The PDK used here is IHP SG13G2 with a modified .lib file: the timing, capacitance and power values were changed, while the .lef, .gds and wire RC files are unchanged. All results below are for the modified .lib, and differ from what the original PDK gives.

[src/rtl/iteration_var_scatter.sv]
// iteration_var_scatter: route one iteration-variable word into a selected program-block slot, all other slots held at zero
module iteration_var_scatter #(
  parameter int MAX_NO_OF_PROGRAM_BLOCKS = 12,
  parameter int ITERATION_VARIABLE_WIDTH = 16,
  parameter int SEL_WIDTH = 4
) (
  input  logic clk,
  input  logic rst,
  input  logic in_valid,
  output logic in_ready,
  input  logic [SEL_WIDTH-1:0] in_sel,
  input  logic [ITERATION_VARIABLE_WIDTH-1:0] in_value,
  input  logic release_req,
  output logic [0:MAX_NO_OF_PROGRAM_BLOCKS*ITERATION_VARIABLE_WIDTH-1] out,
  output logic [MAX_NO_OF_PROGRAM_BLOCKS-1:0] active_onehot,
  output logic busy,
  output logic sel_error
);
  localparam int N = MAX_NO_OF_PROGRAM_BLOCKS;
  localparam int W = ITERATION_VARIABLE_WIDTH;
  typedef enum logic [1:0] {IDLE, DRIVE, CLEAR} state_t;
  state_t state;
  logic accept, sel_ok;
  logic [0:N*W-1] next_out;
  logic [N-1:0] next_hot;
  assign in_ready = !rst && state != CLEAR;
  assign busy = state == DRIVE || state == CLEAR;
  assign accept = in_valid && in_ready;
  assign sel_ok = 32'(in_sel) < N;
  // Build the bus image with only the selected slot carrying the new word
  always_comb begin
    next_out = '0;
    next_hot = '0;
    for (int i = 0; i < N; i++) begin
      next_out[i*W +: W] = in_sel == SEL_WIDTH'(i) ? in_value : '0;
      next_hot[i] = in_sel == SEL_WIDTH'(i);
    end
  end
  // Load/retarget wins over release; release drops into a one-cycle clear guard
  always_ff @(posedge clk) begin
    if (rst) begin
      state <= IDLE;
      out <= '0;
      active_onehot <= '0;
      sel_error <= 1'b0;
    end else begin
      sel_error <= accept && !sel_ok;
      if (accept && sel_ok) begin
        out <= next_out;
        active_onehot <= next_hot;
        state <= DRIVE;
      end else if (state == DRIVE && release_req) begin
        out <= '0;
        active_onehot <= '0;
        state <= CLEAR;
      end else if (state == CLEAR) begin
        state <= IDLE;
      end
    end
  end
endmodule

[config.mk]
export PLATFORM = ihp-sg13g2
export DESIGN_NAME = iteration_var_scatter
export DESIGN_NICKNAME = d
export VERILOG_FILES = /design/src/rtl/iteration_var_scatter.sv
export SDC_FILE = /design/constraint.sdc
export NUM_CORES = 1
export LEC_CHECK = 0
export BUFFER_PORTS_ARGS = -buffer_cell sg13g2_buf_2
export CORE_MARGIN = 24
export CORE_UTILIZATION = 35
export DETAILED_ROUTE_END_ITERATION = 10
export LIB_FILES = /design/modified/sg13g2_stdcell_typ_1p20V_25C.lib
export PLACE_DENSITY = 0.58
export REMOVE_ABC_BUFFERS = 1
export SYNTH_ARGS = -nofsm -noshare
export SYNTH_HDL_FRONTEND = slang
export SYNTH_SLANG_ARGS = --single-unit
[constraint.sdc]
create_clock -name clk -period 1.4 [get_ports clk]
set_input_delay 0.21 -clock clk [delete_from_list [all_inputs] [get_ports clk]]
set_output_delay 0.21 -clock clk [all_outputs]
set_load 0.01 [all_outputs]
[ihp-sg13g2_excerpts/config.mk]
# From ihp-sg13g2/config.mk (excerpt)
# A value set with ?= is a default, which the design's own settings replace.
export DONT_USE_CELLS += \
sg13g2_lgcp_1 \
sg13g2_sighold \
sg13g2_slgcp_1 \
sg13g2_dfrbp_2
export IO_PLACER_V ?= Metal2
export IO_PLACER_H ?= Metal3
export CORE_MARGIN ?= 17.5
export PLACE_DENSITY ?= 0.65
export MIN_ROUTING_LAYER    ?= Metal2
export MAX_ROUTING_LAYER    ?= Metal5
[ihp-sg13g2_excerpts/tech.lef]
# From ihp-sg13g2/lef/sg13g2_tech.lef (excerpt)
LAYER Metal1
  TYPE ROUTING ;
  DIRECTION HORIZONTAL ;
  PITCH 0.42 ;
  WIDTH 0.16 ;
END Metal1
LAYER Metal2
  TYPE ROUTING ;
  DIRECTION VERTICAL ;
  PITCH 0.48 ;
  WIDTH 0.20 ;
END Metal2
LAYER Metal3
  TYPE ROUTING ;
  DIRECTION HORIZONTAL ;
  PITCH 0.42 ;
  WIDTH 0.20 ;
END Metal3
LAYER Metal4
  TYPE ROUTING ;
  DIRECTION VERTICAL ;
  PITCH 0.48 ;
  WIDTH 0.20 ;
END Metal4
LAYER Metal5
  TYPE ROUTING ;
  DIRECTION HORIZONTAL ;
  PITCH 0.42 ;
  WIDTH 0.20 ;
END Metal5
# From ihp-sg13g2/lef/sg13g2_stdcell.lef (excerpt)
SITE CoreSite
  CLASS CORE ;
  SIZE 0.48 BY 3.78 ;
END CoreSite
[ihp-sg13g2_excerpts/setRC.tcl]
# From ihp-sg13g2/setRC.tcl (excerpt)
# kohm/um and pF/um, for estimates until the routed wires are extracted.
set_layer_rc -layer Metal2 -resistance 2.53519E-03 -capacitance 1.69121E-04
set_layer_rc -layer Metal3 -resistance 1.54329E-03 -capacitance 1.82832E-04
set_layer_rc -layer Metal4 -resistance 6.31424E-04 -capacitance 1.66454E-04
set_layer_rc -layer Metal5 -resistance 6.84051E-04 -capacitance 8.57431E-05
set_wire_rc -signal -resistance 2.07259E-03 -capacitance 1.73072E-04
set_wire_rc -clock -resistance 2.48603E-03 -capacitance 1.44812E-04
[ihp-sg13g2_excerpts/modified/cells.lib]
/* modified .lib: these are not the original PDK's values */
/* An excerpt, not the whole library; the values are the modified ones that the flow read. It holds,
   for a selection of cell families, the type with the most total area after synthesis of the first
   run. Some cells of the worst setup path after layout of the first run are included. Delay tables
   are given for some arcs of that path, cut to the rows and columns near its slews and loads. Where
   several tables fit an arc's edges, the slowest sets its delay; tables that set no delay on this
   path are left out. The other tables are samples, cut to their first index points. Everything else
   is left out. */
/* /design/modified/sg13g2_stdcell_typ_1p20V_25C.lib (modified) */
library (sg13g2_stdcell_typ_1p20V_25C) {
  delay_model : table_lookup;
  capacitive_load_unit (1,pf);
  leakage_power_unit : "1pW";
  time_unit : "1ns";
  voltage_unit : "1V";
  nom_voltage : 1.2;
  power_lut_template (POWER_7x7ds1) {
    variable_1 : input_transition_time;
    variable_2 : total_output_net_capacitance;
  }
  lu_table_template (TIMING_DELAY_7x7ds1) {
    variable_1 : input_net_transition;
    variable_2 : total_output_net_capacitance;
  }
  power_lut_template (passive_POWER_7x1ds1) {
    variable_1 : input_transition_time;
  }
  cell (sg13g2_a21o_1) {
    area : 12.7008;
    cell_leakage_power : 208.951;
    pin (X) {
      direction : "output";
      function : "((A1*A2)+B1)";
      timing () {
        related_pin : "A2";
        timing_sense : positive_unate;
        timing_type : combinational;
        when : "!B1";
        cell_rise (TIMING_DELAY_7x7ds1) {
          index_1 ("0.0186, 0.0966");
          index_2 ("0.001, 0.0234");
          values ( \
            "0.0719873, 0.131986", \
            "0.100224, 0.160584" \
          );
        }
      }
      internal_power () {
        related_pin : "B1";
        rise_power (POWER_7x7ds1) {
          index_1 ("0.0186, 0.0966");
          index_2 ("0.001, 0.0234, 0.039");
          values ( \
            "0.00534284, 0.00569859, 0.00569981", \
            "0.00503848, 0.0053404, 0.00545503" \
          );
        }
      }
    }
    pin (A1) {
      direction : "input";
      capacitance : 0.0032611;
    }
    pin (A2) {
      direction : "input";
      capacitance : 0.00336881;
    }
    pin (B1) {
      direction : "input";
      capacitance : 0.00315796;
    }
  }
  cell (sg13g2_and2_1) {
    area : 9.072;
    cell_leakage_power : 178.893;
    pin (X) {
      direction : "output";
      function : "(A*B)";
      timing () {
        related_pin : "A";
        timing_sense : positive_unate;
        timing_type : combinational;
        cell_rise (TIMING_DELAY_7x7ds1) {
          index_1 ("0.0186, 0.0966, 0.174");
          index_2 ("0.001, 0.0234, 0.039");
          values ( \
            "0.0981203, 0.199921, 0.264602", \
            "0.145761, 0.249003, 0.313571", \
            "0.177024, 0.281489, 0.346391" \
          );
        }
      }
    }
    pin (A) {
      direction : "input";
      capacitance : 0.00294937;
    }
    pin (B) {
      direction : "input";
      capacitance : 0.0029419;
    }
  }
  cell (sg13g2_buf_4) {
    area : 14.5152;
    pin (X) {
      direction : "output";
      function : "A";
      timing () {
        related_pin : "A";
        timing_sense : positive_unate;
        timing_type : combinational;
        cell_rise (TIMING_DELAY_7x7ds1) {
          index_1 ("0.174, 0.3294");
          index_2 ("0.001, 0.0936, 0.156");
          values ( \
            "0.157697, 0.245681, 0.294103", \
            "0.206478, 0.300418, 0.347615" \
          );
        }
      }
    }
    pin (A) {
      direction : "input";
      capacitance : 0.00473875;
    }
  }
  cell (sg13g2_buf_8) {
    area : 23.5872;
    cell_leakage_power : 547.225;
    pin (X) {
      direction : "output";
      function : "A";
    }
    pin (A) {
      direction : "input";
      capacitance : 0.0109642;
    }
  }
  cell (sg13g2_dfrbpq_1) {
    area : 48.9888;
    cell_leakage_power : 821.931;
    pin (Q) {
      direction : "output";
      function : "IQ";
      timing () {
        related_pin : "CLK";
        timing_sense : non_unate;
        timing_type : rising_edge;
        cell_fall (TIMING_DELAY_7x7ds1) {
          index_1 ("0.0186, 0.0966");
          index_2 ("0.001, 0.0234");
          values ( \
            "0.151199, 0.204936", \
            "0.188056, 0.241916" \
          );
        }
      }
    }
    pin (CLK) {
      direction : "input";
      capacitance : 0.00268659;
      internal_power () {
        rise_power (passive_POWER_7x1ds1) {
          index_1 ("0.0186, 0.0966");
          values ( \
            "0.0143608, 0.0138587" \
          );
        }
      }
    }
    pin (D) {
      direction : "input";
      capacitance : 0.00137703;
    }
    pin (RESET_B) {
      direction : "input";
      capacitance : 0.00493406;
    }
    ff (IQ,IQN) {
      clear : "RESET_B'";
      clocked_on : "CLK";
      next_state : "D";
    }
  }
  cell (sg13g2_inv_1) {
    area : 5.4432;
    cell_leakage_power : 94.5048;
    pin (Y) {
      direction : "output";
      function : "!(A)";
      timing () {
        related_pin : "A";
        timing_sense : negative_unate;
        timing_type : combinational;
        cell_rise (TIMING_DELAY_7x7ds1) {
          index_1 ("0.0186, 0.0966");
          index_2 ("0.001, 0.0234");
          values ( \
            "0.0302301, 0.124798", \
            "0.0585551, 0.187247" \
          );
        }
      }
    }
    pin (A) {
      direction : "input";
      capacitance : 0.0028101;
    }
  }
  cell (sg13g2_nand2_1) {
    area : 7.2576;
    cell_leakage_power : 93.4324;
    pin (Y) {
      direction : "output";
      function : "!(A*B)";
    }
    pin (A) {
      direction : "input";
      capacitance : 0.00334768;
    }
    pin (B) {
      direction : "input";
      capacitance : 0.00345462;
    }
  }
  cell (sg13g2_nand2b_2) {
    area : 14.5152;
    pin (Y) {
      direction : "output";
      function : "!(!A_N*B)";
      timing () {
        related_pin : "A_N";
        timing_sense : positive_unate;
        timing_type : combinational;
        cell_fall (TIMING_DELAY_7x7ds1) {
          index_1 ("0.0186, 0.0966, 0.174");
          index_2 ("0.001, 0.0468, 0.078");
          values ( \
            "0.130531, 0.291761, 0.39521", \
            "0.1897, 0.351278, 0.45486", \
            "0.230235, 0.393802, 0.497421" \
          );
        }
      }
    }
    pin (A_N) {
      direction : "input";
      capacitance : 0.00255163;
    }
    pin (B) {
      direction : "input";
      capacitance : 0.00651417;
    }
  }
  cell (sg13g2_nor2_1) {
    area : 7.2576;
    cell_leakage_power : 70.485;
    pin (Y) {
      direction : "output";
      function : "!(A+B)";
      timing () {
        related_pin : "A";
        timing_sense : negative_unate;
        timing_type : combinational;
        cell_rise (TIMING_DELAY_7x7ds1) {
          index_1 ("0.0186, 0.0966");
          index_2 ("0.001, 0.0234");
          values ( \
            "0.0419479, 0.172917", \
            "0.0656106, 0.20404" \
          );
        }
      }
      internal_power () {
        related_pin : "B";
        rise_power (POWER_7x7ds1) {
          index_1 ("0.0186, 0.0966, 0.174");
          index_2 ("0.001, 0.0234");
          values ( \
            "0.00171762, 0.00203889", \
            "0.00165348, 0.00184412", \
            "0.00177197, 0.00182711" \
          );
        }
      }
    }
    pin (A) {
      direction : "input";
      capacitance : 0.00443939;
    }
    pin (B) {
      direction : "input";
      capacitance : 0.00426183;
    }
  }
  cell (sg13g2_o21ai_1) {
    area : 9.072;
    cell_leakage_power : 169.698;
    pin (Y) {
      direction : "output";
      function : "!((A1+A2)*B1)";
      timing () {
        related_pin : "A1";
        timing_sense : negative_unate;
        timing_type : combinational;
        cell_rise (TIMING_DELAY_7x7ds1) {
          index_1 ("0.0186, 0.0966");
          index_2 ("0.001, 0.0234");
          values ( \
            "0.090236, 0.301896", \
            "0.12872, 0.345643" \
          );
        }
      }
    }
    pin (A1) {
      direction : "input";
      capacitance : 0.00397843;
    }
    pin (A2) {
      direction : "input";
      capacitance : 0.00394191;
    }
    pin (B1) {
      direction : "input";
      capacitance : 0.00378736;
    }
  }
  cell (sg13g2_tiehi) {
    area : 7.2576;
    cell_leakage_power : 52.2595;
    pin (L_HI) {
      direction : "output";
      function : "1";
    }
  }
  cell (sg13g2_xor2_1) {
    area : 14.5152;
    cell_leakage_power : 240.262;
    pin (X) {
      direction : "output";
      function : "(A^B)";
      timing () {
        related_pin : "A";
        timing_sense : non_unate;
        timing_type : combinational;
        cell_rise (TIMING_DELAY_7x7ds1) {
          index_1 ("0.0186, 0.0966");
          index_2 ("0.001, 0.0234");
          values ( \
            "0.062837, 0.204014", \
            "0.0934534, 0.239431" \
          );
        }
      }
    }
    pin (A) {
      direction : "input";
      capacitance : 0.00787102;
    }
    pin (B) {
      direction : "input";
      capacitance : 0.00703579;
    }
  }
}
# results with the modified .lib
# [The excerpt's cells in the synthesized netlist of the first run]
[synth_cell_usage] cell_type="dfrbpq_1" n=207 area_um2=10140.7
[synth_cell_usage] cell_type="a21o_1" n=204 area_um2=2591.0
[synth_cell_usage] cell_type="nor2_1" n=201 area_um2=1458.8
[synth_cell_usage] cell_type="buf_8" n=24 area_um2=566.1
[synth_cell_usage] cell_type="nand2_1" n=65 area_um2=471.7
[synth_cell_usage] cell_type="buf_4" n=9 area_um2=130.6
[synth_cell_usage] cell_type="inv_1" n=4 area_um2=21.8
[synth_cell_usage] cell_type="and2_1" n=2 area_um2=18.1
[synth_cell_usage] cell_type="nand2b_2" n=1 area_um2=14.5
[synth_cell_usage] cell_type="xor2_1" n=1 area_um2=14.5
[synth_cell_usage] cell_type="o21ai_1" n=1 area_um2=9.1
[synth_cell_usage] cell_type="tiehi" n=1 area_um2=7.3
[synth_cell_usage] cell_type="other types (14)" n=59 area_um2=642.3
[synth_cell_usage] cell_type="all cells" n=779 area_um2=16086.5

# [Worst setup path after layout of the first run, arc by arc]
# With extracted wires. A load is pins plus wire; the timer also models wire resistance, so a delay can differ from the table's value at that load.
[layout_path_start] path_type="reg-to-reg" launch_clk_at_ns=0.3698
[layout_arcs] cell_type="dfrbpq_1" pins="CLK->Q" edges="rise->fall" wire_delay_in_ns=0.0000 input_slew_ns=0.0316 load_cap_pF=0.0075 arc_delay_ns=0.1730 t_out_ns=0.5428
[layout_arcs] cell_type="nand2b_2" pins="A_N->Y" edges="fall->fall" wire_delay_in_ns=0.0001 input_slew_ns=0.0314 load_cap_pF=0.0178 arc_delay_ns=0.1993 t_out_ns=0.7422
[layout_arcs] cell_type="a221oi_1" pins="A1->Y" edges="fall->rise" wire_delay_in_ns=0.0001 input_slew_ns=0.1094 load_cap_pF=0.0119 arc_delay_ns=0.2017 t_out_ns=0.9440
[layout_arcs] cell_type="buf_4" pins="A->X" edges="rise->rise" wire_delay_in_ns=0.0001 input_slew_ns=0.1783 load_cap_pF=0.0576 arc_delay_ns=0.2119 t_out_ns=1.1560
[layout_arcs] cell_type="buf_1" pins="A->X" edges="rise->rise" wire_delay_in_ns=0.0004 input_slew_ns=0.0845 load_cap_pF=0.0183 arc_delay_ns=0.1429 t_out_ns=1.2993
[layout_arcs] cell_type="buf_8" pins="A->X" edges="rise->rise" wire_delay_in_ns=0.0003 input_slew_ns=0.0918 load_cap_pF=0.0505 arc_delay_ns=0.1227 t_out_ns=1.4223
[layout_arcs] cell_type="buf_8" pins="A->X" edges="rise->rise" wire_delay_in_ns=0.0013 input_slew_ns=0.0441 load_cap_pF=0.0305 arc_delay_ns=0.0885 t_out_ns=1.5121
[layout_arcs] cell_type="a21o_1" pins="A2->X" edges="rise->rise" wire_delay_in_ns=0.0005 input_slew_ns=0.0321 load_cap_pF=0.0033 arc_delay_ns=0.0829 t_out_ns=1.5955
[layout_path_end] arrival_time_ns=1.5955 t_required_ns=1.6591 setup_slack_ns=0.0636

# results with the modified .lib
==> results of run 1 <==
==> report_power, final <==
part / switching, mW / internal, mW
clock network: 1.87 / 2.68
logic: 0.367 / 0.202
registers: 0.0135 / 10.5
total: 2.25 / 13.3
==> layout make-up <==
class	count	area [µm²]
fill	2634	23500
clock buffer	33	1390
inverter	4	21.8
tie	207	1500
timing repair buffer	350	3770
sequential	207	10100
clock inverter	1	5.44
multi-input combinational	511	4940
==> Yosys cell counts <==
cell type | n | share of area [%]
tiehi | 1 | 0.045
buf_16 | 2 | 0.56
nand2_2 | 1 | 0.068
nor4_1 | 1 | 0.068
xor2_1 | 1 | 0.090
nand2_1 | 65 | 2.9
a221oi_1 | 1 | 0.090
inv_1 | 4 | 0.14
nor2_1 | 201 | 9.1
o21ai_1 | 1 | 0.056
a21o_1 | 204 | 16
buf_2 | 20 | 1.1
nand3b_1 | 1 | 0.079
buf_4 | 9 | 0.81
nor2_2 | 1 | 0.068
nand2b_2 | 1 | 0.090
dfrbpq_1 | 207 | 63
nand2b_1 | 1 | 0.056
nand4_1 | 3 | 0.20
nor2b_2 | 3 | 0.24
a21oi_1 | 2 | 0.11
buf_8 | 24 | 3.5
nor2b_1 | 21 | 1.2
and4_1 | 1 | 0.090
and2_1 | 2 | 0.11
buf_1 | 1 | 0.045
==> through the flow <==
step                utilization (%)  hold slack [ns]  instances  total power, mW
floorplan                         -            0.259        929             10.8
detailed placement             44.6            0.284       1272             11.1
global route                   48.0           0.0189       1313             16.0
finish                         48.0           0.0264       1313             15.6
CTS                            47.8          0.00929       1310             15.7
global placement               44.6            0.282       1271             11.1
==> metal layers <==
| metal | part of all wire [%] | wire length (µm) |
|---|---|---|
| Metal5 | 0 | 0 |
| Metal4 | 0.96 | 367 |
| Metal3 | 46 | 17400 |
| Metal2 | 53 | 20400 |
==> cells in the final DEF, fill, tap and decap left out, types with 2 or more instances in the layout <==
master / instances
a21o_1: 204
a21oi_1: 2
and2_1: 2
buf_1: 38
buf_16: 29
buf_2: 249
buf_4: 30
buf_8: 37
dfrbpq_1: 206
inv_1: 5
nand2_1: 65
nand4_1: 3
nor2_1: 201
nor2b_1: 21
nor2b_2: 3
tiehi: 207
==> cell families after synthesis <==
| logic type | Yosys count |
|---|---|
| flip-flops | 207 |
| AO/OA/AOI/OAI | 208 |
| buffers and inverters | 60 |
| other | 1 |
| XOR/XNOR | 1 |
| AND/OR/NAND/NOR | 302 |
==> path summary, 6_finish.rpt <==
check | start | endpoint | slack [ns] | depth (start not counted)
max | state[0]$_SDFFE_PP0P_ | out[91]$_SDFFE_PP0P_ | 0.06 | 7
min | in_valid | state[1]$_SDFFE_PP0P_ | 0.03 | 2
max reg2reg | state[0]$_SDFFE_PP0P_ | out[91]$_SDFFE_PP0P_ | 0.06 | 7
min reg2reg | out[52]$_SDFFE_PP0P_ | out[52]$_SDFFE_PP0P_ | 0.29 | 1
==> worst max-delay path: stages (launching register included) <==
cell and delay [ns]:
dfrbpq_1 0.17, nand2b_2 0.20, a221oi_1 0.20, buf_4 0.21, buf_1 0.14, buf_8 0.12, buf_8 0.09, a21o_1 0.08
==> flip-flops by register name, summed over array words and instances (netlist names) <==
| signal | cells |
|---|---|
| active_onehot | 12 |
| out | 192 |
| state | 2 |
| sel_error | 1 |
==> what timing repair did <==
action | in CTS | in global routing
hold buffers | 0 | 0
setup endpoints to repair | 72 | 174
pin swaps | 3 | 2
gates resized for setup | 6 | 17
setup buffers | 5 | 3
==> run summary, run 1 <==
Leak pwr -> 1520 nW
N_diodes -> 0
Global routing usage on Metal3 -> 12.0%
Synth-to-layout area growth -> 35.3%
Die Width -> 262 µm
Main combinational cell family by area after synthesis -> compound AO/OA/AOI/OAI gates
Metal4 usage -> 0%
Number of I/O pins -> 231
Outcome -> complete, no violations
CP Max Fanout -> 8
Initial antenna violation count -> 0
Metal2 usage -> 17.5%
FF+latch count, synth -> 207
Yosys warns -> 1
Post-route cell area -> 0.0218 mm²
WL final -> 38100 µm
Post-synthesis compound-gate area fraction -> 16.4%
Clock Sinks -> 207
Htree depth -> 2
Arr. time, crit path -> 1.60 ns
I/O Buffers -> 230
Tapcell count -> 0
Die H -> 262 µm
CTS Root Cell -> buf_8
Post-Place Setup Slack -> -0.236 ns
Mapped Cells -> 779
Crit path time final -> 1.34 ns
Layout Nets -> 1336
Measured slew at the worst slew-check pin -> 0.274 ns
Layout cell share with drive strength beyond 1 -> 26.8%
Worst setup EP type -> flop
Max-fanout violation count -> 0
PD cells -> 716 mW/mm²
Die area -> 0.0688 mm²
First-pass GRT wire length -> 56700 µm
Finish-stage setup viols -> 0
WP data required -> 1.66 ns
# Max-Cap Violations -> 0
GRT Overall Usage -> 7.24%
Simple-Gate Fraction of Synth Area -> 14.3%
RSZ-0062 raised after global routing -> yes
Max VDD drop -> 12.5 mV
Starting density of the core -> 35.5%
Mux cell area share after synthesis -> 0%
Busiest grt layer -> Metal2
XOR/XNOR Fraction of Synth Area -> 0.0902%
First-pass DRT Iterations -> 4
Fin. Hold Viols -> 0
# DRC -> 0
Sequential area share after synthesis -> 63.0%
Final period util -> 95.5%
Hold crit path type -> in2reg
CTS tree -> done
Clock buffer count from CTS -> 31
Critical path class -> reg2reg
GPL Wtd Cong -> 0.546
Insertion delay to the later sink of the worst-skew pair -> 0.37 ns
Post-DP HPWL -> 30700 µm
Setup TNS Final -> 0 ns
Core box area -> 0.0453 mm²
Cell Area, Synth -> 0.0161 mm²
Worst Skew -> 0.00794 ns
ANT nets after route -> 0
Dpl cell area -> 0.0202 mm²
Library cells used by synthesis -> 26
Max Buffers Root-to-Sink -> 3
Number of global-route vias before repair -> 7357
Clk pin slew, worst setup/hold paths -> 0.03 ns
Worst setup SP type -> flop
Max Fclk -> 0.748 GHz
Final slew viol count -> 0
Largest net degree at the start of global routing -> 9
Worst rel slew slack -> 89.1%
Avg Inst Size Synth -> 20.7 µm²
Iteration-0 DRC Markers -> 188
Vias -> 6622
Overflow after GRT -> 0
DR WL/cell -> 29.0 µm
Via density -> 5.04
Setup WS post-layout -> 0.0636 ns
Row count -> 56
Power figures use the tool's default switching activity.
==> run 2: changes to the inputs <==
CAP_MARGIN = 20   (was not set)
SETUP_SLACK_MARGIN = 0.2   (was not set)
# results with the modified .lib
==> run 2 against run 1 <==
Net effect:
- total power grew 1.5%
- worst setup slack gained 0.028 ns
- hold slack gained 0.021 ns
- clock-buffer cell count is the same
- first-iteration DRC count grew 37%
- critical path type unchanged
- final area grew 8.7%
- via count grew 1.7%
- clock power is essentially flat
==> run summary, run 2 (synthesis gave the netlist of run 1 again) <==
Arr. time, crit path -> 1.56 ns
Commonest non-fill, non-tap cell in the layout -> buf_2
Clock Sinks -> 207
CP Max Fanout -> 6
ANT nets after route -> 0
Largest regs -> out x192, active_onehot x12, state x2
Final period util -> 93.5%
GRT Overall Usage -> 7.31%
Most frequent cells in the layout -> buf_2, tiehi, dfrbpq_1, a21o_1, nor2_1
Measured slew at the worst slew-check pin -> 0.333 ns
I/O Buffers -> 230
N_diodes -> 0
Max reg flops -> 192
GPL Wtd Cong -> 0.546
Outcome -> complete, no violations
# Max-Cap Violations -> 0
Tapcell count -> 0
Die H -> 262 µm
First-pass GRT wire length -> 57400 µm
Max Fclk -> 0.764 GHz
Clk pin slew, worst setup/hold paths -> 0.03 ns
Largest net degree at the start of global routing -> 9
Initial antenna violation count -> 0
Die Width -> 262 µm
Worst setup EP type -> flop
Iteration-0 DRC Markers -> 258
WP data required -> 1.66 ns
Overflow after GRT -> 0
WL final -> 39100 µm
Worst setup SP type -> flop
Worst Skew -> 0.00679 ns
Layout cell share with drive strength beyond 1 -> 35.4%
# DRC -> 0
Clock buffer count from CTS -> 31
Setup WS post-layout -> 0.0915 ns
Post-DP HPWL -> 30700 µm
Post-Place Setup Slack -> -0.236 ns
Metal3 routed WL -> 17500 µm
Via density -> 5.09
Leak pwr -> 1460 nW
RSZ-0062 raised after global routing -> yes
Layout Nets -> 1346
Worst rel slew slack -> 86.7%
Final Power -> 15.8 mW
Metal4 WL -> 267 µm
CTS Root Cell -> buf_8
Critical path class -> reg2reg
Die area -> 0.0688 mm²
Hold_ws -> 0.0473 ns
Setup TNS Final -> 0 ns
Hold crit path type -> in2reg
Metal2 WL -> 21200 µm
Number of global-route vias before repair -> 7427
Crit path time final -> 1.31 ns
Vias -> 6736
Most flops, register -> out
Finish-stage setup viols -> 0
Insertion delay to the later sink of the worst-skew pair -> 0.37 ns
Number of I/O pins -> 231
Row count -> 56
Max-fanout violation count -> 0
First-pass DRT Iterations -> 4
Core box area -> 0.0453 mm²
Max VDD drop -> 12.7 mV
CTS tree -> done
Fin. Hold Viols -> 0
Post-Route Utilization -> 52.2%
DR WL/cell -> 29.5 µm
Htree depth -> 2
Synth-to-layout area growth -> 47.0%
Max Buffers Root-to-Sink -> 3
Starting density of the core -> 35.5%
PD cells -> 669 mW/mm²
Final slew viol count -> 0
## run 2: stage by stage
stage / instance area [µm²] / cells
5_1_grt: 23700 / 1323
3_5_place_dp: 20200 / 1272
2_1_floorplan: 16600 / 929
4_1_cts: 22600 / 1317
6_report: 23700 / 1323
3_3_place_gp: 20200 / 1271
## run 2: path summary, 6_finish.rpt
path / from / to / slack (ns) / cells after the start
setup / recovery: state[0]$_SDFFE_PP0P_ / out[69]$_SDFFE_PP0P_ / 0.09 / 8
hold reg to reg: out[140]$_SDFFE_PP0P_ / out[140]$_SDFFE_PP0P_ / 0.29 / 1
setup reg to reg: state[0]$_SDFFE_PP0P_ / out[69]$_SDFFE_PP0P_ / 0.09 / 8
hold / removal: in_valid / state[1]$_SDFFE_PP0P_ / 0.05 / 2
## run 2: power by group
part / total (mW) / internal [mW] / switching (mW)
registers: 10.5 / 10.5 / 0.0136
logic: 0.784 / 0.352 / 0.432
clock network: 4.57 / 2.68 / 1.89
total: 15.8 / 13.5 / 2.33
## run 2: final cells by class
cell class,count,area (µm²)
Fill cell,2469,21700
Sequential cell,207,10100
Timing Repair Buffer,360,5300
Multi-Input combinational cell,511,5290
Tie cell,207,1500
Clock buffer,33,1390
Inverter,4,21.8
Clock inverter,1,5.44
## run 2: critical path: stages, from the launching register on
cell      delay, ns
dfrbpq_1       0.17
nand2b_2       0.20
a221oi_1       0.19
buf_2          0.15
buf_8          0.12
buf_16         0.11
buf_16         0.09
buf_16         0.08
a21o_1         0.08
## run 2: timing repair
item,in CTS,in global routing
setup endpoints to repair,206,206
pin swaps,10,21
hold buffers,0,0
setup buffers,11,6
gates cloned,0,0
gates resized for setup,122,108
## run 2: routing by layer
layer	part of all wire, %	vias to the layer above	GRT usage (%)
Metal3	45	38	12.0
Metal5	0	-	0
Metal4	0.68	0	0
Metal1	-	3630	-
Metal2	54	3068	17.8
==> run 3: changes to the inputs <==
CORE_ASPECT_RATIO = 1.25   (was not set)
clock period = 1.5 ns   (was 1.4 ns; I/O delays follow)
# results with the modified .lib
==> run 3 against run 2 <==
Net effect:
- utilization decreased by 0.90 points
- sequential share of layout area increased by 1.2 points
- sequential power decreased by 7%
- routed wire length increased by 0.86%
- via count decreased by 0.22%
- largest power group unchanged
- highest routed layer unchanged
==> run summary, run 3 (synthesis gave the netlist of run 1 again) <==
Final slew viol count -> 0
Fin. Hold Viols -> 0
Reg-to-Reg Start -> state[0]$_SDFFE_PP0P_
Metal3 routed WL -> 17600 µm
Most frequent CP cell -> buf_8
Power share of the clock group -> 29.0%
FF-to-FF End -> out[71]$_SDFFE_PP0P_
Htree depth -> 2
Metal4 WL -> 281 µm
CTS Root Cell -> buf_8
Crit path cell chain -> nand2b_2 > buf_1 > a221oi_1 > buf_2 > buf_8 > buf_8 > buf_16 > a21o_1
WP data required -> 1.76 ns
Max reg flops -> 192
Max VDD drop -> 10.2 mV
Most frequent cells in the layout -> buf_2, tiehi, dfrbpq_1, a21o_1, nor2_1
Most flops, register -> out
Layout cell share with drive strength beyond 1 -> 33.1%
Commonest non-fill, non-tap cell in the layout -> buf_2
PD cells -> 638 mW/mm²
Die Width -> 240 µm
Min-Delay Path Depth -> 2
Leak pwr -> 1440 nW
Highest routed layer -> Metal4
Clk pin slew, worst setup/hold paths -> 0.03 ns
Net Sw Power -> 2.15 mW
Vias -> 6721
Post-Place Setup Slack -> -0.107 ns
Die area -> 0.0690 mm²
Iteration-0 DRC Markers -> 220
Logic gate share of total power -> 4.5%
Finish-stage setup viols -> 0
Metal2 WL -> 21500 µm
Critical path class -> reg2reg
Crit path time final -> 1.34 ns
Core box area -> 0.0449 mm²
Worst Hold Path EP -> state[1]$_SDFFE_PP0P_
# Max-Cap Violations -> 0
Largest net degree at the start of global routing -> 9
N_diodes -> 0
Synth-to-layout area growth -> 43.1%
First-pass DRT Iterations -> 4
Setup TNS Final -> 0 ns
ANT nets after route -> 0
Worst Skew -> 0.00593 ns
Final period util -> 89.3%
Post-DP HPWL -> 31400 µm
Layout Nets -> 1336
Worst reg2reg setup slack -> 0.16 ns
Switch share -> 14.6%
HP Start -> in_valid
WL final -> 39400 µm
Worst setup EP type -> flop
Area of the multi-input gates -> 0.00521 mm²
Starting density of the core -> 35.8%
Row count -> 62
First-pass GRT wire length -> 57200 µm
Slowest CP cell -> buf_2
Sequential Area -> 0.0101 mm²
Via density -> 5.12
GRT Overall Usage -> 7.41%
Measured slew at the worst slew-check pin -> 0.320 ns
Worst setup SP type -> flop
GPL Wtd Cong -> 0.530
Arr. time, crit path -> 1.60 ns
# fillers -> 2553
Crit-path max cell delay -> 0.19 ns
Tapcell count -> 0
Setup WS post-layout -> 0.160 ns
P_int -> 12.5 mW
Clock buffer count from CTS -> 31
Clock Sinks -> 207
CTS Hold Bufs -> 0
Max-fanout violation count -> 0
Initial antenna violation count -> 0
Number of I/O pins -> 231
Die H -> 288 µm
Outcome -> complete, no violations
Post-route cell area -> 0.0230 mm²
Cell Count, Final, Fillers Out -> 1313
Dpl cell area -> 0.0198 mm²
RSZ-0062 raised after global routing -> yes
Max Fclk -> 0.746 GHz
CTS tree -> done
Part of the power in registers -> 66.5%
Worst-case reg-to-reg path depth -> 8
# DRC -> 0
I/O Buffers -> 230
Number of global-route vias before repair -> 7471
Worst rel slew slack -> 87.3%
Post-Route Utilization -> 51.3%
# placed instances -> 1255
Largest regs -> out x192, active_onehot x12, state x2
Insertion delay to the later sink of the worst-skew pair -> 0.37 ns
Overflow after GRT -> 0
CP Max Fanout -> 8
Max Buffers Root-to-Sink -> 3
DR WL/cell -> 30.0 µm
Hold crit path type -> in2reg
[run 3: through the flow]
step	hold slack [ns]	power, mW
after floorplan	0.274	10.1
after global placement	0.282	10.3
after detailed placement	0.285	10.3
final	0.0410	14.7
after CTS	0.0294	14.6
after global routing	0.0257	15.0
[run 3: power groups by stage]
stage / clock network (mW) / registers (mW) / logic, mW
6_report: 4.25 / 9.77 / 0.663
3_5_place_dp: 0 / 9.87 / 0.470
2_1_floorplan: 0 / 9.87 / 0.211
5_1_grt: 4.52 / 9.77 / 0.727
4_1_cts: 4.33 / 9.77 / 0.517
3_3_place_gp: 0 / 9.87 / 0.469
[run 3: cell type report]
type / count / share of cell area (%)
clock inverter: 1 / 0.0236
inverter: 4 / 0.0946
multi-input combinational: 511 / 22.6
tie: 207 / 6.53
clock buffer: 33 / 6.03
timing repair buffer: 350 / 20.6
sequential: 207 / 44.1
[run 3: how the worst max path moves through the flow]
stage,cells past startpoint,startpoint,end
final,8,state[0]$_SDFFE_PP0P_,out[71]$_SDFFE_PP0P_
after global routing,8,state[0]$_SDFFE_PP0P_,out[107]$_SDFFE_PP0P_
after floorplan,3,state[0]$_SDFFE_PP0P_,active_onehot[0]$_SDFFE_PP0P_
after detailed placement,9,in_sel[3],active_onehot[7]$_SDFFE_PP0P_
after global placement,7,in_valid,out[34]$_SDFFE_PP0P_
after CTS,8,state[0]$_SDFFE_PP0P_,out[85]$_SDFFE_PP0P_
[run 3: timing repair]
| item | CTS | global route |
|---|---|---|
| setup endpoints to repair | 190 | 201 |
| pin swaps | 4 | 38 |
| setup buffers | 11 | 13 |
| gates resized for setup | 87 | 124 |
[run 3: worst max-delay path: cells and delay by family, from the launching register on]
family / cells / cell delay (ns)
buffers and inverters: 5 / 0.63
AO/OA/AOI/OAI: 2 / 0.25
AND/OR/NAND/NOR: 1 / 0.18
flip-flops: 1 / 0.17
[run 3: layer usage]
layer	vias up	GRT usage [%]
Metal1	3619	-
Metal2	3063	18.2
Metal3	39	12.1
Metal4	0	0
Metal5	-	0
